Note: the PDK is modified. The flow below ran on IHP SG13G2 with a modified .lib file, in which the cells' delays, pin capacitances and power were randomly rescaled. The results are therefore not those of the original IHP SG13G2. The other PDK files (.lef, .gds, wire RC) are unchanged.

[config.mk]
export PLATFORM = ihp-sg13g2
export DESIGN_NAME = alu_result_stage_flat
export DESIGN_NICKNAME = d
export VERILOG_FILES = /design/src/rtl/cpu16_pkg.sv /design/src/rtl/alu_result_stage_if.sv /design/src/rtl/stage_fifo.sv /design/src/rtl/alu_result_stage.sv /design/src/flat_wrapper.sv
export SDC_FILE = /design/constraint.sdc
export NUM_CORES = 1
export LEC_CHECK = 0
export ABC_AREA = 1
export ABC_CLOCK_PERIOD_IN_PS = 1110
export BUFFER_PORTS_ARGS = -buffer_cell sg13g2_buf_2
export CAP_MARGIN = 20
export CELL_PAD_IN_SITES_DETAIL_PLACEMENT = 1
export CELL_PAD_IN_SITES_GLOBAL_PLACEMENT = 1
export CORE_ASPECT_RATIO = 0.6
export CORE_UTILIZATION = 40
export CTS_CLUSTER_DIAMETER = 150
export DETAILED_ROUTE_END_ITERATION = 8
export LIB_FILES = /design/modified/sg13g2_stdcell_typ_1p20V_25C.lib
export MAX_ROUTING_LAYER = Metal4
export PLACE_DENSITY = 0.81
export SLEW_MARGIN = 20
export SYNTH_ARGS = -nofsm -noshare
export SYNTH_HDL_FRONTEND = slang
export SYNTH_HIERARCHICAL = 1
export SYNTH_SLANG_ARGS = --single-unit
[constraint.sdc]
create_clock -name clk -period 1.11 [get_ports clk]
set_input_delay 0.222 -clock clk [delete_from_list [all_inputs] [get_ports clk]]
set_output_delay 0.222 -clock clk [all_outputs]
set_load 0.02 [all_outputs]
[src/rtl/cpu16_pkg.sv]
// Shared CPU16 datapath constants, status-flag bit positions and the writeback entry type.
package cpu16_pkg;

  localparam int WIDTH  = 16;
  localparam int ADDR_W = 3;

  localparam int FLAG_N = 3;
  localparam int FLAG_Z = 2;
  localparam int FLAG_C = 1;
  localparam int FLAG_V = 0;

  typedef struct packed {
    logic [WIDTH-1:0]  data;
    logic [ADDR_W-1:0] addr;
    logic              wren;
  } wb_entry_t;

endpackage

[src/rtl/alu_result_stage_if.sv]
// ALU-side and register-file-side handshake bundle of the ALU result stage.
// master = ALU / register file environment, slave = the result stage itself.
interface alu_result_stage_if;
  import cpu16_pkg::*;

  logic              InValid;
  logic              InReady;
  logic [WIDTH-1:0]  Result;
  logic              Zero;
  logic              Overflow;
  logic              CarryOut;
  logic [ADDR_W-1:0] RdAddr;
  logic              RegWrEn;
  logic              FlagWrEn;
  logic              OutValid;
  logic              OutReady;
  logic [WIDTH-1:0]  WbData;
  logic [ADDR_W-1:0] WbAddr;
  logic              WbEn;
  logic [3:0]        Flags;
  logic              FwdValid;
  logic [ADDR_W-1:0] FwdAddr;
  logic [WIDTH-1:0]  FwdData;

  modport master (
    output InValid, Result, Zero, Overflow, CarryOut, RdAddr, RegWrEn, FlagWrEn, OutReady,
    input  InReady, OutValid, WbData, WbAddr, WbEn, Flags, FwdValid, FwdAddr, FwdData
  );

  modport slave (
    input  InValid, Result, Zero, Overflow, CarryOut, RdAddr, RegWrEn, FlagWrEn, OutReady,
    output InReady, OutValid, WbData, WbAddr, WbEn, Flags, FwdValid, FwdAddr, FwdData
  );

endinterface

[src/rtl/stage_fifo.sv]
// Generic DEPTH-entry synchronous FIFO of writeback entries; head is read combinationally
// from storage, so there is no empty bypass and an accepted entry appears one cycle later.
module stage_fifo
  import cpu16_pkg::*;
#(
  parameter int DEPTH = 2
) (
  input  logic      clk,
  input  logic      reset,
  input  logic      push_i,
  input  logic      pop_i,
  input  wb_entry_t din_i,
  output wb_entry_t dout_o,
  output logic      full_o,
  output logic      empty_o
);

  localparam int PTR_W = (DEPTH > 1) ? $clog2(DEPTH) : 1;
  localparam int CNT_W = $clog2(DEPTH + 1);

  wb_entry_t        mem_q [DEPTH];
  logic [PTR_W-1:0] wr_ptr_q, wr_ptr_d;
  logic [PTR_W-1:0] rd_ptr_q, rd_ptr_d;
  logic [CNT_W-1:0] count_q, count_d;
  logic             push_ok, pop_ok;

  assign full_o  = (count_q == CNT_W'(DEPTH));
  assign empty_o = (count_q == '0);
  assign push_ok = push_i & ~full_o;
  assign pop_ok  = pop_i & ~empty_o;
  assign dout_o  = mem_q[rd_ptr_q];

  // DEPTH is a power of two, so pointer overflow is the modulo-DEPTH wrap.
  always_comb begin
    wr_ptr_d = wr_ptr_q;
    rd_ptr_d = rd_ptr_q;
    count_d  = count_q;
    if (push_ok) wr_ptr_d = wr_ptr_q + PTR_W'(1);
    if (pop_ok)  rd_ptr_d = rd_ptr_q + PTR_W'(1);
    case ({push_ok, pop_ok})
      2'b10:   count_d = count_q + CNT_W'(1);
      2'b01:   count_d = count_q - CNT_W'(1);
      default: count_d = count_q;
    endcase
  end

  always_ff @(posedge clk) begin
    if (reset) begin
      wr_ptr_q <= '0;
      rd_ptr_q <= '0;
      count_q  <= '0;
      for (int i = 0; i < DEPTH; i++) mem_q[i] <= '0;
    end else begin
      wr_ptr_q <= wr_ptr_d;
      rd_ptr_q <= rd_ptr_d;
      count_q  <= count_d;
      if (push_ok) mem_q[wr_ptr_q] <= din_i;
    end
  end

endmodule

[src/rtl/alu_result_stage.sv]
// Execute->writeback stage: buffers ALU results for the register file and keeps the {N,Z,C,V}
// status register. Define ALU_RESULT_FWD_EN to drive the head entry onto the forwarding port.
module alu_result_stage
  import cpu16_pkg::*;
#(
  parameter int DEPTH = 2
) (
  input logic               clk,
  input logic               reset,
  alu_result_stage_if.slave bus
);

  wb_entry_t  in_entry;
  wb_entry_t  head_entry;
  logic       fifo_full, fifo_empty;
  logic       push, pop;
  logic [3:0] flags_q, flags_d;

  assign in_entry.data = bus.Result;
  assign in_entry.addr = bus.RdAddr;
  assign in_entry.wren = bus.RegWrEn;

  // InReady comes only from the registered count, never from OutReady.
  assign bus.InReady  = ~fifo_full;
  assign bus.OutValid = ~fifo_empty;
  assign push         = bus.InValid & ~fifo_full;
  assign pop          = bus.OutReady & ~fifo_empty;

  stage_fifo #(
    .DEPTH (DEPTH)
  ) u_fifo (
    .clk     (clk),
    .reset   (reset),
    .push_i  (push),
    .pop_i   (pop),
    .din_i   (in_entry),
    .dout_o  (head_entry),
    .full_o  (fifo_full),
    .empty_o (fifo_empty)
  );

  assign bus.WbData = head_entry.data;
  assign bus.WbAddr = head_entry.addr;
  assign bus.WbEn   = head_entry.wren;

  always_comb begin
    flags_d = flags_q;
    if (push && bus.FlagWrEn) begin
      flags_d[FLAG_N] = bus.Result[WIDTH-1];
      flags_d[FLAG_Z] = bus.Zero;
      flags_d[FLAG_C] = bus.CarryOut;
      flags_d[FLAG_V] = bus.Overflow;
    end
  end

  always_ff @(posedge clk) begin
    if (reset) flags_q <= '0;
    else       flags_q <= flags_d;
  end

  assign bus.Flags = flags_q;

`ifdef ALU_RESULT_FWD_EN
  assign bus.FwdValid = ~fifo_empty & head_entry.wren;
  assign bus.FwdAddr  = head_entry.addr;
  assign bus.FwdData  = head_entry.data;
`else
  assign bus.FwdValid = 1'b0;
  assign bus.FwdAddr  = '0;
  assign bus.FwdData  = '0;
`endif

endmodule

[src/flat_wrapper.sv]
// flat-port wrapper written by rule: the top's interface ports become plain ports
module alu_result_stage_flat import cpu16_pkg::*;
#(
  parameter int DEPTH = 2
)
  (clk, reset, bus_InValid, bus_Result, bus_Zero, bus_Overflow, bus_CarryOut, bus_RdAddr, bus_RegWrEn, bus_FlagWrEn, bus_OutReady, bus_InReady, bus_OutValid, bus_WbData, bus_WbAddr, bus_WbEn, bus_Flags, bus_FwdValid, bus_FwdAddr, bus_FwdData);
  alu_result_stage_if bus_i ();
  input logic clk;
  input logic reset;
  input wire logic [$bits(bus_i.InValid)-1:0] bus_InValid;
  input wire logic [$bits(bus_i.Result)-1:0] bus_Result;
  input wire logic [$bits(bus_i.Zero)-1:0] bus_Zero;
  input wire logic [$bits(bus_i.Overflow)-1:0] bus_Overflow;
  input wire logic [$bits(bus_i.CarryOut)-1:0] bus_CarryOut;
  input wire logic [$bits(bus_i.RdAddr)-1:0] bus_RdAddr;
  input wire logic [$bits(bus_i.RegWrEn)-1:0] bus_RegWrEn;
  input wire logic [$bits(bus_i.FlagWrEn)-1:0] bus_FlagWrEn;
  input wire logic [$bits(bus_i.OutReady)-1:0] bus_OutReady;
  output wire logic [$bits(bus_i.InReady)-1:0] bus_InReady;
  output wire logic [$bits(bus_i.OutValid)-1:0] bus_OutValid;
  output wire logic [$bits(bus_i.WbData)-1:0] bus_WbData;
  output wire logic [$bits(bus_i.WbAddr)-1:0] bus_WbAddr;
  output wire logic [$bits(bus_i.WbEn)-1:0] bus_WbEn;
  output wire logic [$bits(bus_i.Flags)-1:0] bus_Flags;
  output wire logic [$bits(bus_i.FwdValid)-1:0] bus_FwdValid;
  output wire logic [$bits(bus_i.FwdAddr)-1:0] bus_FwdAddr;
  output wire logic [$bits(bus_i.FwdData)-1:0] bus_FwdData;
  assign bus_i.InValid = bus_InValid;
  assign bus_i.Result = bus_Result;
  assign bus_i.Zero = bus_Zero;
  assign bus_i.Overflow = bus_Overflow;
  assign bus_i.CarryOut = bus_CarryOut;
  assign bus_i.RdAddr = bus_RdAddr;
  assign bus_i.RegWrEn = bus_RegWrEn;
  assign bus_i.FlagWrEn = bus_FlagWrEn;
  assign bus_i.OutReady = bus_OutReady;
  assign bus_InReady = bus_i.InReady;
  assign bus_OutValid = bus_i.OutValid;
  assign bus_WbData = bus_i.WbData;
  assign bus_WbAddr = bus_i.WbAddr;
  assign bus_WbEn = bus_i.WbEn;
  assign bus_Flags = bus_i.Flags;
  assign bus_FwdValid = bus_i.FwdValid;
  assign bus_FwdAddr = bus_i.FwdAddr;
  assign bus_FwdData = bus_i.FwdData;
  alu_result_stage #(.DEPTH(DEPTH)) u_core (.clk(clk), .reset(reset), .bus(bus_i));
endmodule
[ihp-sg13g2_excerpts/config.mk]
# Excerpt of ihp-sg13g2/config.mk
# The design's config.mk overrides what is set with ?=.
export DONT_USE_CELLS += \
sg13g2_lgcp_1 \
sg13g2_sighold \
sg13g2_slgcp_1 \
sg13g2_dfrbp_2
export MIN_ROUTING_LAYER    ?= Metal2
export MAX_ROUTING_LAYER    ?= Metal5
[ihp-sg13g2_excerpts/tech.lef]
# Excerpt of ihp-sg13g2/lef/sg13g2_tech.lef
LAYER Metal1
  TYPE ROUTING ;
  DIRECTION HORIZONTAL ;
  PITCH 0.42 ;
  WIDTH 0.16 ;
END Metal1
LAYER Metal2
  TYPE ROUTING ;
  DIRECTION VERTICAL ;
  PITCH 0.48 ;
  WIDTH 0.20 ;
END Metal2
LAYER Metal3
  TYPE ROUTING ;
  DIRECTION HORIZONTAL ;
  PITCH 0.42 ;
  WIDTH 0.20 ;
END Metal3
LAYER Metal4
  TYPE ROUTING ;
  DIRECTION VERTICAL ;
  PITCH 0.48 ;
  WIDTH 0.20 ;
END Metal4
LAYER Metal5
  TYPE ROUTING ;
  DIRECTION HORIZONTAL ;
  PITCH 0.42 ;
  WIDTH 0.20 ;
END Metal5
# Excerpt of ihp-sg13g2/lef/sg13g2_stdcell.lef
SITE CoreSite
  CLASS CORE ;
  SIZE 0.48 BY 3.78 ;
END CoreSite
[ihp-sg13g2_excerpts/setRC.tcl]
# Excerpt of ihp-sg13g2/setRC.tcl
# kohm/um and pF/um, for estimates until the routed wires are extracted.
set_layer_rc -layer Metal2 -resistance 2.53519E-03 -capacitance 1.69121E-04
set_layer_rc -layer Metal3 -resistance 1.54329E-03 -capacitance 1.82832E-04
set_layer_rc -layer Metal4 -resistance 6.31424E-04 -capacitance 1.66454E-04
set_layer_rc -layer Metal5 -resistance 6.84051E-04 -capacitance 8.57431E-05
set_wire_rc -signal -resistance 2.07259E-03 -capacitance 1.73072E-04
set_wire_rc -clock -resistance 2.48603E-03 -capacitance 1.44812E-04
[ihp-sg13g2_excerpts/modified/cells.lib]
/* modified .lib: these are not the original PDK's values */
/* Excerpt of the modified library that the flow read. It holds, for a selection of cell families,
   the type with the most instances after synthesis (run 1). It also covers part of the worst setup
   path after layout (run 1). Delay tables are given for some arcs of that path, cut to the rows and
   columns near its slews and loads. Of an arc's conditions, only those that set its delay on the
   path are kept. The other tables are samples, cut to their first index points. Everything else is
   left out. */
/* /design/modified/sg13g2_stdcell_typ_1p20V_25C.lib (modified) */
library (sg13g2_stdcell_typ_1p20V_25C) {
  delay_model : table_lookup;
  capacitive_load_unit (1,pf);
  leakage_power_unit : "1pW";
  time_unit : "1ns";
  voltage_unit : "1V";
  nom_voltage : 1.2;
  power_lut_template (POWER_7x7ds1) {
    variable_1 : input_transition_time;
    variable_2 : total_output_net_capacitance;
  }
  lu_table_template (TIMING_DELAY_7x7ds1) {
    variable_1 : input_net_transition;
    variable_2 : total_output_net_capacitance;
  }
  power_lut_template (passive_POWER_7x1ds1) {
    variable_1 : input_transition_time;
  }
  cell (sg13g2_a21oi_1) {
    area : 9.072;
    cell_leakage_power : 211.782;
    pin (Y) {
      direction : "output";
      function : "!((A1*A2)+B1)";
      timing () {
        related_pin : "B1";
        timing_sense : negative_unate;
        timing_type : combinational;
        when : "(A1 * !A2)";
        cell_rise (TIMING_DELAY_7x7ds1) {
          index_1 ("0.0186, 0.0966");
          index_2 ("0.001, 0.0234, 0.039");
          values ( \
            "0.0371715, 0.149421, 0.225506", \
            "0.0600383, 0.17902, 0.255314" \
          );
        }
      }
    }
    pin (A1) {
      direction : "input";
      capacitance : 0.00331531;
      rise_capacitance : 0.00328451;
      fall_capacitance : 0.00334611;
    }
    pin (A2) {
      direction : "input";
      capacitance : 0.00335444;
      rise_capacitance : 0.0034054;
      fall_capacitance : 0.00330348;
    }
    pin (B1) {
      direction : "input";
      capacitance : 0.00316612;
      rise_capacitance : 0.00324368;
      fall_capacitance : 0.00308857;
    }
  }
  cell (sg13g2_buf_1) {
    area : 7.2576;
    cell_leakage_power : 145.618;
    pin (X) {
      direction : "output";
      function : "A";
    }
    pin (A) {
      direction : "input";
      capacitance : 0.00282924;
      rise_capacitance : 0.00286591;
      fall_capacitance : 0.00279256;
    }
  }
  cell (sg13g2_buf_8) {
    area : 23.5872;
    pin (X) {
      direction : "output";
      function : "A";
      timing () {
        related_pin : "A";
        timing_sense : positive_unate;
        timing_type : combinational;
        cell_rise (TIMING_DELAY_7x7ds1) {
          index_1 ("0.0186, 0.0966");
          index_2 ("0.001, 0.1872, 0.312");
          values ( \
            "0.0586639, 0.135147, 0.181207", \
            "0.0983624, 0.17608, 0.221984" \
          );
        }
      }
    }
    pin (A) {
      direction : "input";
      capacitance : 0.0107072;
      rise_capacitance : 0.0108861;
      fall_capacitance : 0.0105284;
    }
  }
  cell (sg13g2_dfrbpq_1) {
    area : 48.9888;
    cell_leakage_power : 673.881;
    pin (Q) {
      direction : "output";
      function : "IQ";
    }
    pin (CLK) {
      direction : "input";
      capacitance : 0.00276968;
      rise_capacitance : 0.00296935;
      fall_capacitance : 0.00253673;
      internal_power () {
        rise_power (passive_POWER_7x1ds1) {
          index_1 ("0.0186, 0.0966");
          values ( \
            "0.0123724, 0.0119398" \
          );
        }
      }
    }
    pin (D) {
      direction : "input";
      capacitance : 0.00141962;
      rise_capacitance : 0.00140953;
      fall_capacitance : 0.00142972;
    }
    pin (RESET_B) {
      direction : "input";
      capacitance : 0.00508666;
      rise_capacitance : 0.00509659;
      fall_capacitance : 0.00507838;
    }
    ff (IQ,IQN) {
      clear : "RESET_B'";
      clocked_on : "CLK";
      next_state : "D";
    }
  }
  cell (sg13g2_dfrbpq_2) {
    area : 50.8032;
    pin (Q) {
      direction : "output";
      function : "IQ";
      timing () {
        related_pin : "CLK";
        timing_sense : non_unate;
        timing_type : rising_edge;
        cell_rise (TIMING_DELAY_7x7ds1) {
          index_1 ("0.0186, 0.0966");
          index_2 ("0.0468, 0.078, 0.1296");
          values ( \
            "0.155509, 0.183823, 0.230368", \
            "0.17991, 0.208202, 0.254808" \
          );
        }
      }
    }
    pin (CLK) {
      direction : "input";
      capacitance : 0.00277906;
      rise_capacitance : 0.00297907;
      fall_capacitance : 0.00254571;
    }
    pin (D) {
      direction : "input";
      capacitance : 0.00142328;
      rise_capacitance : 0.00141333;
      fall_capacitance : 0.00143324;
    }
    pin (RESET_B) {
      direction : "input";
      capacitance : 0.00513072;
      rise_capacitance : 0.00514108;
      fall_capacitance : 0.00512209;
    }
    ff (IQ,IQN) {
      clear : "RESET_B'";
      clocked_on : "CLK";
      next_state : "D";
    }
  }
  cell (sg13g2_inv_1) {
    area : 5.4432;
    cell_leakage_power : 82.5342;
    pin (Y) {
      direction : "output";
      function : "!(A)";
      timing () {
        related_pin : "A";
        timing_sense : negative_unate;
        timing_type : combinational;
        cell_rise (TIMING_DELAY_7x7ds1) {
          index_1 ("0.0186, 0.0966, 0.174");
          index_2 ("0.001, 0.0234, 0.039");
          values ( \
            "0.0187139, 0.0772562, 0.116605", \
            "0.0362484, 0.115915, 0.156831", \
            "0.045008, 0.146537, 0.192226" \
          );
        }
      }
      internal_power () {
        related_pin : "A";
        rise_power (POWER_7x7ds1) {
          index_1 ("0.0186, 0.0966");
          index_2 ("0.001, 0.0234, 0.039");
          values ( \
            "0.00183723, 0.00236256, 0.00235534", \
            "0.00183668, 0.00207013, 0.00216289" \
          );
        }
      }
    }
    pin (A) {
      direction : "input";
      capacitance : 0.00369901;
      rise_capacitance : 0.00376577;
      fall_capacitance : 0.00363227;
    }
  }
  cell (sg13g2_nand2_1) {
    area : 7.2576;
    cell_leakage_power : 104.807;
    pin (Y) {
      direction : "output";
      function : "!(A*B)";
      timing () {
        related_pin : "A";
        timing_sense : negative_unate;
        timing_type : combinational;
        cell_rise (TIMING_DELAY_7x7ds1) {
          index_1 ("0.0186, 0.0966");
          index_2 ("0.001, 0.0234, 0.039");
          values ( \
            "0.0172657, 0.0660138, 0.098873", \
            "0.0332163, 0.0984299, 0.132461" \
          );
        }
      }
    }
    pin (A) {
      direction : "input";
      capacitance : 0.00300137;
      rise_capacitance : 0.00304475;
      fall_capacitance : 0.00295799;
    }
    pin (B) {
      direction : "input";
      capacitance : 0.00309724;
      rise_capacitance : 0.00321987;
      fall_capacitance : 0.00297461;
    }
  }
  cell (sg13g2_nor2_1) {
    area : 7.2576;
    cell_leakage_power : 174.139;
    pin (Y) {
      direction : "output";
      function : "!(A+B)";
      timing () {
        related_pin : "A";
        timing_sense : negative_unate;
        timing_type : combinational;
        cell_fall (TIMING_DELAY_7x7ds1) {
          index_1 ("0.0186, 0.0966");
          index_2 ("0.001, 0.0234");
          values ( \
            "0.0253985, 0.0774261", \
            "0.0519511, 0.124479" \
          );
        }
      }
    }
    pin (A) {
      direction : "input";
      capacitance : 0.00392248;
      rise_capacitance : 0.00388571;
      fall_capacitance : 0.00395924;
    }
    pin (B) {
      direction : "input";
      capacitance : 0.00376559;
      rise_capacitance : 0.00386067;
      fall_capacitance : 0.00367049;
    }
  }
  cell (sg13g2_o21ai_1) {
    area : 9.072;
    cell_leakage_power : 159.566;
    pin (Y) {
      direction : "output";
      function : "!((A1+A2)*B1)";
      timing () {
        related_pin : "A1";
        timing_sense : negative_unate;
        timing_type : combinational;
        cell_rise (TIMING_DELAY_7x7ds1) {
          index_1 ("0.0186, 0.0966, 0.174");
          index_2 ("0.001, 0.0234, 0.039");
          values ( \
            "0.0414417, 0.138649, 0.20521", \
            "0.0591159, 0.15874, 0.225477", \
            "0.0706081, 0.175934, 0.242915" \
          );
        }
      }
      internal_power () {
        related_pin : "B1";
        rise_power (POWER_7x7ds1) {
          index_1 ("0.0186, 0.0966");
          index_2 ("0.001, 0.0234, 0.039");
          values ( \
            "0.00186423, 0.00242956, 0.00242117", \
            "0.00169541, 0.00216974, 0.00221264" \
          );
        }
      }
    }
    pin (A1) {
      direction : "input";
      capacitance : 0.00316926;
      rise_capacitance : 0.00325633;
      fall_capacitance : 0.00308218;
    }
    pin (A2) {
      direction : "input";
      capacitance : 0.00314016;
      rise_capacitance : 0.00331589;
      fall_capacitance : 0.00296444;
    }
    pin (B1) {
      direction : "input";
      capacitance : 0.00301705;
      rise_capacitance : 0.00310164;
      fall_capacitance : 0.00293246;
    }
  }
  cell (sg13g2_tiehi) {
    area : 7.2576;
    cell_leakage_power : 80.7119;
    pin (L_HI) {
      direction : "output";
      function : "1";
    }
  }
}
# results with the modified .lib
; The excerpt's cells in the synthesized netlist (run 1)
[synth_cell_usage]
columns = cell_type, n, total_area_um2
row1 = inv_1, 53, 288.5
row2 = o21ai_1, 51, 462.7
row3 = dfrbpq_1, 49, 2400.5
row4 = nand2_1, 33, 239.5
row5 = buf_1, 26, 188.7
row6 = a21oi_1, 24, 217.7
row7 = nor2_1, 23, 166.9
row8 = tiehi, 2, 14.5
row9 = other types (7), 44, 420.9
row10 = all cells, 305, 4399.9

; Slew, load and delay along the final worst setup path (run 1)
; Loads are pin plus wire capacitance. Wire resistance can move a delay away from a plain table lookup.
[layout_path_start]
path_kind = register -> output
launch_clock_arrival_ns = 0.2637
[layout_arcs]
columns = cell_type, pins, edge_in_out, input_wire_delay_ns, input_transition_ns, output_load_pF, arc_delay_ns
row1 = dfrbpq_2, CLK->Q, rise->rise, 0.0000, 0.0540, 0.0541, 0.1728
row2 = buf_8, A->X, rise->rise, 0.0005, 0.0759, 0.0520, 0.1086
row3 = buf_1, A->X, rise->rise, 0.0009, 0.0417, 0.0070, 0.0812
row4 = nor2_1, A->Y, rise->fall, 0.0001, 0.0401, 0.0035, 0.0393
row5 = a21oi_1, B1->Y, fall->rise, 0.0000, 0.0259, 0.0044, 0.0564
row6 = buf_2, A->X, rise->rise, 0.0000, 0.0526, 0.0235, 0.1121
[layout_path_end]
arrival_time_ns = 0.8360
required_ns = 0.8880
slack_ns = 0.0520

# results with the modified .lib
==> key figures, run 1 <==
Layout
  • Fill cell count: 781
  • Nets: roughly 460
  • Commonest non-fill, non-tap cell in the layout: buf_2
  • Area growth from synthesis to layout: 30.6%
  • Share of layout cells above drive strength 1: a little under a quarter
  • Final instance area: roughly 5700 sq um
  • # diodes: 0
  • Commonest non-fill, non-tap cells in the layout: 56 x buf_2, 52 x inv_1, 51 x o21ai_1, 49 x tiehi, 48 x dfrbpq_1

Setup path
  • RR Endpoint: u_core/u_fifo/mem_q[0][12]
  • CP max-delay cell: dfrbpq_2
  • CP max stage delay: ~0.17 ns
  • R2r startpoint: u_core/u_fifo/count_q[0]
  • CP startpoint kind: register
  • Worst r2r path cells: 12
  • CP endpoint kind: output pin
  • Critical path required time: between 0.8 and 0.9 ns
  • Cell breakdown of the critical path: buf_8 -> buf_1 -> nor2_1 -> a21oi_1 -> buf_2
  • Max FO, Critical Path: 7
  • End of the critical path: bus_WbData[10]
  • Flop-to-flop setup slack: around 0.070 ns
  • Critical path class: reg2out
  • Arrival time worst endpoint: ~0.84 ns

GRT
  • GRT Residual Overflow: 0
  • Vias in the first global route: 2323
  • Global-route wire length before repair: 14900 microns
  • Largest net degree at the start of global routing: 9
  • Gr usage total: a little under a tenth
  • Metal3 usage: 10.4%
  • Routing usage on Metal2: roughly 17%
  • Initial antenna violation count: 0
  • GRT Max-Usage Layer: Metal2
  • Metal4 Use GR: 0%

Die
  • DIE AREA: around 20000 sq um
  • Area of the core: about 11000 sq um
  • Die height: about 120 microns
  • Initial Util: approximately 40%
  • Die X: between 150 and 200 microns
  • Number of core rows: 21
  • IO Count: 74
  • Tapcell Cnt: 0

Timing
  • Fin crit period: around 1.1 ns
  • Pins over their fanout limit: 0
  • Crit share post-route: between 90% and 100%
  • Unrepaired setup endpoints after global routing: yes
  • Final Max Slew Viols: 0
  • Post-Route Setup TNS: 0 ns
  • Setup Viol. Count Final: 0
  • Final Hold Vio Count: 0
  • Max Clock Skew: roughly 0.005 ns
  • Fmax: roughly 950 MHz
  • Final worst hold slack: between 0.09 and 0.1 ns
  • Slew headroom: about nine tenths
  • Fin worst setup slack: about 0.052 ns
  • Worst Max-Slew Pin Slew: between 0.2 and 0.25 ns

Drt
  • Antenna Violating Nets Remaining: 0
  • Drt pass-1 iters: 4
  • Residual DRC: 0
  • Wirelength per Cell: approximately 23 microns
  • Detailed-route via count: 2101
  • DR iter-0 viols: 97
  • Vias per inst: slightly below 5
  • Final Routed Wirelength: around 9900 microns

Logic synthesis
  • Synth top area share: between 50% and 60%
  • #FFs+latches synth: between 40 and 50
  • Post-Syn Area: 4400 sq um
  • Syn Area/Cell: roughly 14 sq um
  • YS warnings: 5
  • Library cells used by synthesis: 15
  • Top post-synthesis cells by area: dfrbpq_1 55%, o21ai_1 11%, inv_1 6.6%
  • Register area share after synthesis: between 50% and 60%
  • Gate Count Post-Synth: 305
  • Synth area leader: dfrbpq_1

Placement
  • GPL Wtd Cong: 0.601
  • Placed cell area: ~5200 sq um
  • Port bufs: between 50 and 60
  • Dpl hpwl: between 7000 and 8000 microns
  • Pre-CTS setup slack: around 0.024 ns

Clock network
  • CTS H-tree lvls: 3
  • Clk sink count: just under 50
  • Clock latency on the worst-skew pair: ~0.26 ns
  • Clk root buf: buf_4
  • Cts bufs inserted: 9
  • Bufs on Longest Clock Path: 2
  • Clock slew at reported path FFs: approximately 0.050 ns
  • CTS tree: done

Pwr
  • Leakage: between 0.4 and 0.5 uW
  • Power per Cell Area: 786 nW/um^2
  • Worst VDD drop: 7760 uV

Flow run
  • MaxCap Viol Count: 0

Min path
  • Worst min-delay path class: in2reg

Outcome
  • Status: finished clean
-- per-stage QoR --
| step | util (%) | total power, uW | cells |
|---|---|---|---|
| global route | 53.7 | 4690 | 434 |
| CTS | 51.0 | 4430 | 426 |
| detailed placement | 49.0 | 3570 | 409 |
| finish | 53.7 | 4520 | 434 |
| floorplan | - | 3340 | 371 |
| global placement | 49.0 | 3550 | 409 |
-- how the worst min path moves through the flow --
stage	endpoint	cells past startpoint	slack, ns	start
detailed placement	u_core/u_fifo/mem_q[0][8]	2	0.19	u_core/u_fifo/mem_q[0][8]
global route	u_core/u_fifo/mem_q[1][14]	3	0.07	bus_Result[10]
floorplan	u_core/u_fifo/mem_q[0][10]	2	0.18	u_core/u_fifo/mem_q[0][10]
CTS	u_core/u_fifo/mem_q[1][1]	3	0.08	bus_RdAddr[0]
global placement	u_core/u_fifo/mem_q[0][3]	2	0.18	u_core/u_fifo/mem_q[0][3]
finish	u_core/u_fifo/mem_q[1][4]	3	0.1	bus_Result[0]
-- worst max-delay path, delay by kind of cell, from the launching register on --
| family | cells | cell delay, ns |
|---|---|---|
| AND/OR/NAND/NOR | 1 | 0.04 |
| buffers and inverters | 3 | 0.30 |
| flip-flops | 1 | 0.17 |
| AO/OA/AOI/OAI | 1 | 0.06 |
-- cell type report --
cell class,instances,area [sq um],share of cell area (%)
inverters,57,323,5.62
multi-input cells,160,1420,24.7
clock buffers,16,181,3.16
repair buffers,83,916,16.0
flip-flops and latches,49,2400,41.8
tie cells,69,501,8.72
-- synth_stat cells --
cell type,instances
nand3_1,25
buf_4,5
inv_1,53
a21oi_1,24
buf_1,26
inv_2,3
inv_4,1
buf_2,5
dfrbpq_1,49
tiehi,2
nor2b_1,4
nand2_1,33
tielo,1
nor2_1,23
o21ai_1,51
-- kinds of logic (layout without fill, tap and decap cells) --
kind of cell / after synthesis / after routing / share of synthesized area, %
buf+inv: 93 / 156 / 14.3
other cells: 3 / 69 / 0.495
compound gates: 75 / 75 / 15.5
simple gates: 85 / 85 / 15.2
flops: 49 / 49 / 54.6
-- routing by layer --
layer / wire length (microns) / vias up
Metal5: 0 / -
Metal3: 4100 / 10
Metal4: 39 / 0
Metal2: 5760 / 934
Metal1: - / 1157
-- power by group --
| part | switching [uW] | total, uW | internal, uW |
|---|---|---|---|
| Clock | 420 | 866 | 446 |
| Sequential | 53.4 | 2910 | 2850 |
| Combinational | 418 | 746 | 328 |
-- registers in the layout, indices dropped and copies added (netlist names), named ones only --
| name | flops |
|---|---|
| u_core/u_fifo/mem_q | 40 |
| u_core/bus.Flags | 4 |
| u_core/u_fifo/count_q | 2 |
| u_core/u_fifo/rd_ptr_q | 1 |
| u_core/u_fifo/wr_ptr_q | 1 |
-- timing repair --
| action | 4_1_cts | 5_1_grt |
|---|---|---|
| hold buffers | 0 | 0 |
| gates cloned | 0 | 0 |
| pin swaps | 0 | 1 |
| endpoints found under the setup margin | 14 | 55 |
| resized for setup | 5 | 34 |
| setup buffers | 1 | 8 |
(Power assumes the default switching activity.)
==> inputs of run 2 (changes only) <==
--- a/config.mk
+++ b/config.mk
@@ -5,19 +5,18 @@
 export SDC_FILE = /design/constraint.sdc
 export NUM_CORES = 1
 export LEC_CHECK = 0
-export ABC_AREA = 1
 export ABC_CLOCK_PERIOD_IN_PS = 1110
-export BUFFER_PORTS_ARGS = -buffer_cell sg13g2_buf_2
 export CAP_MARGIN = 20
 export CELL_PAD_IN_SITES_DETAIL_PLACEMENT = 1
 export CELL_PAD_IN_SITES_GLOBAL_PLACEMENT = 1
 export CORE_ASPECT_RATIO = 0.6
-export CORE_UTILIZATION = 40
+export CORE_UTILIZATION = 45
 export CTS_CLUSTER_DIAMETER = 150
 export DETAILED_ROUTE_END_ITERATION = 8
+export DONT_BUFFER_PORTS = 1
 export LIB_FILES = /design/modified/sg13g2_stdcell_typ_1p20V_25C.lib
 export MAX_ROUTING_LAYER = Metal4
-export PLACE_DENSITY = 0.81
+export PLACE_DENSITY = 0.74
 export SLEW_MARGIN = 20
 export SYNTH_ARGS = -nofsm -noshare
 export SYNTH_HDL_FRONTEND = slang
# results with the modified .lib
==> run 2 against run 1 <==
Compared with the run above:
- first-iteration DRC count decreased by 48%
- combinational power is 23% lower
- global-route usage fell by 1.1 points
- clock skew fell by 0.0018 ns
- via count decreased by 25%
- synthesized cell count is 19% lower
- worst hold slack worse by 0.094 ns
- core utilization is 1.8 points lower
- non-clock buffer count is 73 lower
- die area is 1.1% lower
- maximum frequency rose by 4.1%
- clock power barely moved
- critical endpoint is now bus_WbAddr[1]
- largest cell class unchanged
- largest power group unchanged
==> key figures, run 2 <==
Pwr
  • Leakage: 0.419 uW
  • Switching part of the total: about 16%
  • Clock share of power: approximately a fifth
  • Sw Pwr: about 710 uW
  • Gate power share: 13.3%
  • Power per Cell Area: slightly above 800 nW/um^2
  • Share of power burned in registers: 66.8%
  • P_int: between 3000 and 4000 uW
  • Worst VDD drop: 12600 uV

Drt
  • Wirelength per Cell: 26.7 microns
  • Final Routed Wirelength: 8120 microns
  • Drt pass-1 iters: 4
  • Metal4 wire length: 1 microns
  • Vias per inst: around 5.2
  • Antenna Violating Nets Remaining: 0
  • DR iter-0 viols: 50
  • DRT Metal2 WL: ~4200 microns
  • Detailed-route via count: ~1.6k
  • Residual DRC: 0
  • Metal3 WL post-DR: slightly below 4000 microns

Logic synthesis
  • Commonest cells post-synth: 70 x nor2b_1, 64 x mux2_1, 49 x dfrbpq_1
  • Post-Syn Area: around 4900 sq um
  • #FFs+latches synth: between 40 and 50
  • YS warnings: 5
  • Register area share after synthesis: approximately half
  • Gate Count Post-Synth: 247
  • Synth top area share: a little under 50%
  • Top post-synthesis cells by area: dfrbpq_1 49%, mux2_1 24%, nor2b_1 13%
  • Synth area leader: dfrbpq_1
  • Syn Area/Cell: slightly below 20 sq um
  • Ys flop type: dfrbpq_1
  • Library cells used by synthesis: 23
  • Most frequent cell after synthesis: nor2b_1

Flow run
  • MaxCap Viol Count: 0

Placement
  • Port bufs: 0
  • Dpl hpwl: 6190 microns
  • GPL Wtd Cong: roughly 0.6
  • Pre-CTS setup slack: between 0.08 and 0.09 ns

Setup path
  • Arrival time worst endpoint: approximately 0.8 ns
  • Max FO, Critical Path: 8
  • R2r startpoint: u_core/u_fifo/count_q[1]
  • CP startpoint kind: register
  • Critical path class: reg2out
  • CP endpoint kind: output pin
  • Critical path required time: roughly 0.9 ns

GRT
  • GRT Residual Overflow: 0
  • Largest net degree at the start of global routing: 74
  • Vias in the first global route: between 1.5k and 2k
  • Global-route wire length before repair: roughly 13000 microns
  • Gr usage total: between 8 and 9%
  • Initial antenna violation count: 0

Timing
  • Final Hold Vio Count: 0
  • Worst Max-Slew Pin Slew: about 0.23 ns
  • Unrepaired setup endpoints after global routing: no
  • Setup Viol. Count Final: 0
  • Post-Route Setup TNS: 0 ns
  • Fmax: slightly below 1000 MHz
  • Fin crit period: between 1 and 1.5 ns
  • Slew headroom: between 90% and 100%
  • Final Max Slew Viols: 0
  • Crit share post-route: 91.6%
  • Fin worst setup slack: between 0.09 and 0.1 ns
  • Pins over their fanout limit: 0
  • Final worst hold slack: 0.00231 ns
  • Max Clock Skew: between 0.003 and 0.004 ns

Layout
  • Top reg by flops: u_core/u_fifo/mem_q
  • Area growth from synthesis to layout: 7.59%
  • Nets: between 300 and 400
  • Commonest non-fill, non-tap cells in the layout: 70 x nor2b_1, 64 x mux2_1, 49 x tiehi, 48 x dfrbpq_1, 20 x tielo
  • # diodes: 0
  • Share of layout cells above drive strength 1: under 10%
  • Largest register FFs: 40
  • Commonest non-fill, non-tap cell in the layout: nor2b_1

Die
  • Number of core rows: 20
  • IO Count: 74
  • Die X: ~170 microns
  • Die height: between 100 and 150 microns
  • Area of the core: just over 10000 sq um
  • Initial Util: 48.2%
  • Tapcell Cnt: 0
  • DIE AREA: 19600 sq um

Clock network
  • CTS tree: done
  • Bufs on Longest Clock Path: 2
  • # hold bufs at CTS: 0
  • Cts bufs inserted: 9
  • Clock latency on the worst-skew pair: around 0.26 ns
  • Clk sink count: between 40 and 50
  • CTS H-tree lvls: 3
  • Clk root buf: buf_4
  • Clock slew at reported path FFs: 0.05 ns

Outcome
  • Status: finished clean

Min path
  • HP Start: reset
  • Worst min-delay path class: in2reg
[run 2: layer usage]
layer / track usage [%] / vias to the layer above / part of all wire (%)
Metal4: 0 / 0 / 0.012
Metal2: 13.6 / 702 / 52
Metal1: - / 870 / -
Metal5: - / - / 0
Metal3: 10.2 / 2 / 48
[run 2: worst paths after layout]
check	endpoint	slack (ns)	depth (start not counted)
hold / removal	u_core/u_fifo/count_q[1]	0.002	1
hold reg to reg	u_core/u_fifo/wr_ptr_q	0.23	2
setup reg to reg	u_core/u_fifo/mem_q[1][15]	0.10	6
setup / recovery	bus_WbAddr[1]	0.09	2
[run 2: power by group through the flow]
stage	logic (uW)	registers, uW	clock network [uW]
floorplan	600	2920	0
global placement	570	2930	0
detailed placement	575	2940	0
CTS	577	2900	889
global route	622	2900	953
finish	575	2900	865
[run 2: cell families after synthesis]
logic type | after synthesis | share of synthesized area, %
AOI/OAI and AO/OA | 7 | 1.38
xor gates and xnor gates | 1 | 0.298
buffers and inverters | 39 | 8.74
DFF | 49 | 49.2
muxes | 65 | 24.2
other | 3 | 0.446
and+or+nand+nor | 83 | 15.7
[run 2: final cells by class]
class | count | area [sq um]
tie | 69 | 501
sequential | 49 | 2400
timing repair buffer | 10 | 112
clock buffer | 16 | 181
fill | 654 | 4880
inverter | 4 | 21.8
multi-input combinational | 156 | 2030
[run 2: what timing repair did]
action,CTS,global route
setup endpoints to repair,14,17
gates cloned,0,0
setup buffers,0,0
gates resized for setup,1,3
[run 2: critical path, stage by stage (launching register included)]
cell	delay, ns
dfrbpq_2	0.19
buf_8	0.12
mux2_1	0.22
[run 2: per-stage QoR]
step	cell area [sq um]	cells	util (%)	power, uW
2_1_floorplan	5360	313	-	3520
3_3_place_gp	5060	288	50.0	3500
3_5_place_dp	5060	288	50.0	3510
4_1_cts	5240	304	51.8	4360
5_1_grt	5250	304	51.8	4480
6_report	5250	304	51.8	4340
==> inputs of run 3 (changes only) <==
--- a/config.mk
+++ b/config.mk
@@ -10,13 +10,14 @@
 export CELL_PAD_IN_SITES_DETAIL_PLACEMENT = 1
 export CELL_PAD_IN_SITES_GLOBAL_PLACEMENT = 1
 export CORE_ASPECT_RATIO = 0.6
-export CORE_UTILIZATION = 45
+export CORE_UTILIZATION = 30
 export CTS_CLUSTER_DIAMETER = 150
 export DETAILED_ROUTE_END_ITERATION = 8
 export DONT_BUFFER_PORTS = 1
 export LIB_FILES = /design/modified/sg13g2_stdcell_typ_1p20V_25C.lib
 export MAX_ROUTING_LAYER = Metal4
-export PLACE_DENSITY = 0.74
+export PLACE_DENSITY = 0.53
+export REMOVE_ABC_BUFFERS = 1
 export SLEW_MARGIN = 20
 export SYNTH_ARGS = -nofsm -noshare
 export SYNTH_HDL_FRONTEND = slang
# results with the modified .lib
==> run 3 against run 2 <==
Compared with the run above:
- wire length grew 5.3%
- total power grew 10%
- core utilization shrank 18 points
- sequential power is essentially flat
- clock-buffer cell count is the same
- worst hold slack gained 0.091 ns
- cell count is the same
- critical endpoint unchanged
- die area grew 36%
- clock power grew 50%
- global-route usage shrank 2.0 points
- highest routed layer unchanged
- design area grew 1.2%
- largest power group unchanged
==> key figures, run 3 (synthesized netlist as in run 2, its figures left out) <==
Outcome
  • Status: finished clean

Setup path
  • RR Endpoint: u_core/u_fifo/mem_q[1][6]
  • End of the critical path: bus_WbAddr[1]
  • CP max-delay cell: mux2_1
  • Max FO, Critical Path: 7
  • Critical path required time: 0.89 ns
  • Arrival time worst endpoint: 0.83 ns
  • CP max stage delay: roughly 0.25 ns
  • R2r startpoint: u_core/u_fifo/count_q[0]
  • Worst r2r path cells: 6
  • Cell breakdown of the critical path: buf_4 -> mux2_1
  • Flop-to-flop setup slack: between 0.1 and 0.15 ns
  • CP endpoint kind: output pin
  • CP delay by family, top: multiplexers
  • Crit path depth: 2
  • Bufs and invs on worst path: 1
  • CP startpoint kind: register
  • Critical path class: reg2out

Timing
  • Crit share post-route: approximately 95%
  • Final worst hold slack: 0.0928 ns
  • Slew headroom: approximately 90%
  • Final Hold Vio Count: 0
  • Fmax: 950 MHz
  • Post-Route Setup TNS: 0 ns
  • Fin worst setup slack: 0.0573 ns
  • Final Max Slew Viols: 0
  • Setup Viol. Count Final: 0
  • Worst Max-Slew Pin Slew: around 0.22 ns
  • Unrepaired setup endpoints after global routing: yes
  • Max Clock Skew: ~0.0018 ns
  • Pins over their fanout limit: 0
  • Fin crit period: about 1.1 ns

Layout
  • Share of layout cells above drive strength 1: 5.92%
  • Final instance area: roughly 5300 sq um
  • Area growth from synthesis to layout: 8.89%
  • Commonest non-fill, non-tap cell in the layout: nor2b_1
  • Commonest non-fill, non-tap cells in the layout: 70 x nor2b_1, 64 x mux2_1, 49 x dfrbpq_1, 49 x tiehi, 20 x tielo
  • # diodes: 0
  • Largest register FFs: 40
  • Top reg by flops: u_core/u_fifo/mem_q
  • Nets: 327
  • Final non-filler cell total: slightly above 300

Min path
  • Worst min-delay path class: in2reg
  • WHS Path Cells: 1

Die
  • IO Count: 74
  • Area of the core: about 16000 sq um
  • Number of core rows: 25
  • Tapcell Cnt: 0
  • Die X: 200 microns
  • DIE AREA: 26700 sq um
  • Initial Util: between 30% and 40%
  • Die height: ~130 microns

Clock network
  • CTS tree: done
  • CTS H-tree lvls: 3
  • Cts bufs inserted: 9
  • Bufs on Longest Clock Path: 2
  • Clk root buf: buf_8
  • # hold bufs at CTS: 0
  • Clk sink count: 49
  • Clock latency on the worst-skew pair: 0.20 ns
  • Clock slew at reported path FFs: approximately 0.03 ns

Drt
  • Residual DRC: 0
  • Antenna Violating Nets Remaining: 0
  • Final Routed Wirelength: between 8000 and 9000 microns
  • Drt pass-1 iters: 3
  • Vias per inst: 5.15
  • Detailed-route via count: 1566
  • DR iter-0 viols: slightly below 70
  • Wirelength per Cell: around 28 microns

Pwr
  • Switching part of the total: 16.3%
  • Leakage: between 0.8 and 0.9 uW
  • P_int: 4000 uW
  • Gate power share: approximately an eighth
  • Share of power burned in registers: around three fifths
  • Power per Cell Area: approximately 900 nW/um^2
  • Clock share of power: between 20% and 30%
  • Worst VDD drop: 8600 uV
  • Sw Pwr: 781 uW

GRT
  • Gr usage total: under 10%
  • Routing usage on Metal2: a little under a tenth
  • Initial antenna violation count: 0
  • GRT Residual Overflow: 0
  • Vias in the first global route: roughly 1.8k
  • Metal3 usage: 8.28%
  • GRT Max-Usage Layer: Metal2
  • Largest net degree at the start of global routing: 74
  • Global-route wire length before repair: 12600 microns
  • Metal4 Use GR: 0%

Placement
  • GPL Wtd Cong: just under 0.6
  • Port bufs: 0
  • Pre-CTS setup slack: roughly 0.056 ns
  • Cell count after placement: around 290
  • Placed cell area: ~5000 sq um
  • Dpl hpwl: around 6400 microns

Flow run
  • MaxCap Viol Count: 0
run 3: cell types whose count changed in the layout (fill, tap and decap cells not counted):
cell      before  now
buf_4          9    2
buf_8          2    9
buf_2          4    5
dfrbpq_1      48   49
dfrbpq_2       1    0
buf_1         11   10
run 3: layer usage:
| layer | part of all wire [%] | routed length [microns] |
|---|---|---|
| Metal2 | 49 | 4230 |
| Metal3 | 50 | 4310 |
| Metal4 | 0.047 | 4 |
| Metal5 | 0 | 0 |
run 3: stage by stage:
step	total power (uW)	utilization (%)
3_3_place_gp	3510	32.4
2_1_floorplan	3410	-
4_1_cts	4830	34.2
5_1_grt	4950	34.2
6_report	4780	34.2
3_5_place_dp	3510	32.4
run 3: worst reg2reg max path: cells and delay by family, from the launching register on:
family,cells,stage delay [ns]
flip-flops,1,0.16
AND/OR/NAND/NOR,3,0.34
multiplexers,1,0.19
buffers and inverters,2,0.24
run 3: worst min path at each step:
stage / startpoint / end / slack, ns
floorplan: u_core/u_fifo/wr_ptr_q / u_core/u_fifo/wr_ptr_q / 0.19
global placement: u_core/u_fifo/wr_ptr_q / u_core/u_fifo/wr_ptr_q / 0.21
detailed placement: u_core/u_fifo/wr_ptr_q / u_core/u_fifo/wr_ptr_q / 0.21
CTS: reset / u_core/u_fifo/wr_ptr_q / 0.10
global route: reset / u_core/u_fifo/count_q[0] / 0.16
finish: reset / u_core/u_fifo/count_q[0] / 0.09
run 3: timing repair:
item                       4_1_cts  5_1_grt
resized for setup                2        3
setup endpoints to repair        8       32
setup buffers                    0        0
run 3: final cells by class:
type,count,area (sq um)
tie cells,69,501
multi-input cells,156,2030
inverters,4,21.8
clock buffers,16,263
fillers,1066,10200
repair buffers,10,96.2
flip-flops and latches,49,2400
run 3: power groups by stage:
stage | combinational [uW] | clock (uW) | sequential (uW)
2_1_floorplan | 486 | 0 | 2930
3_3_place_gp | 569 | 0 | 2940
3_5_place_dp | 571 | 0 | 2940
4_1_cts | 575 | 1340 | 2910
5_1_grt | 617 | 1410 | 2920
6_report | 568 | 1300 | 2910
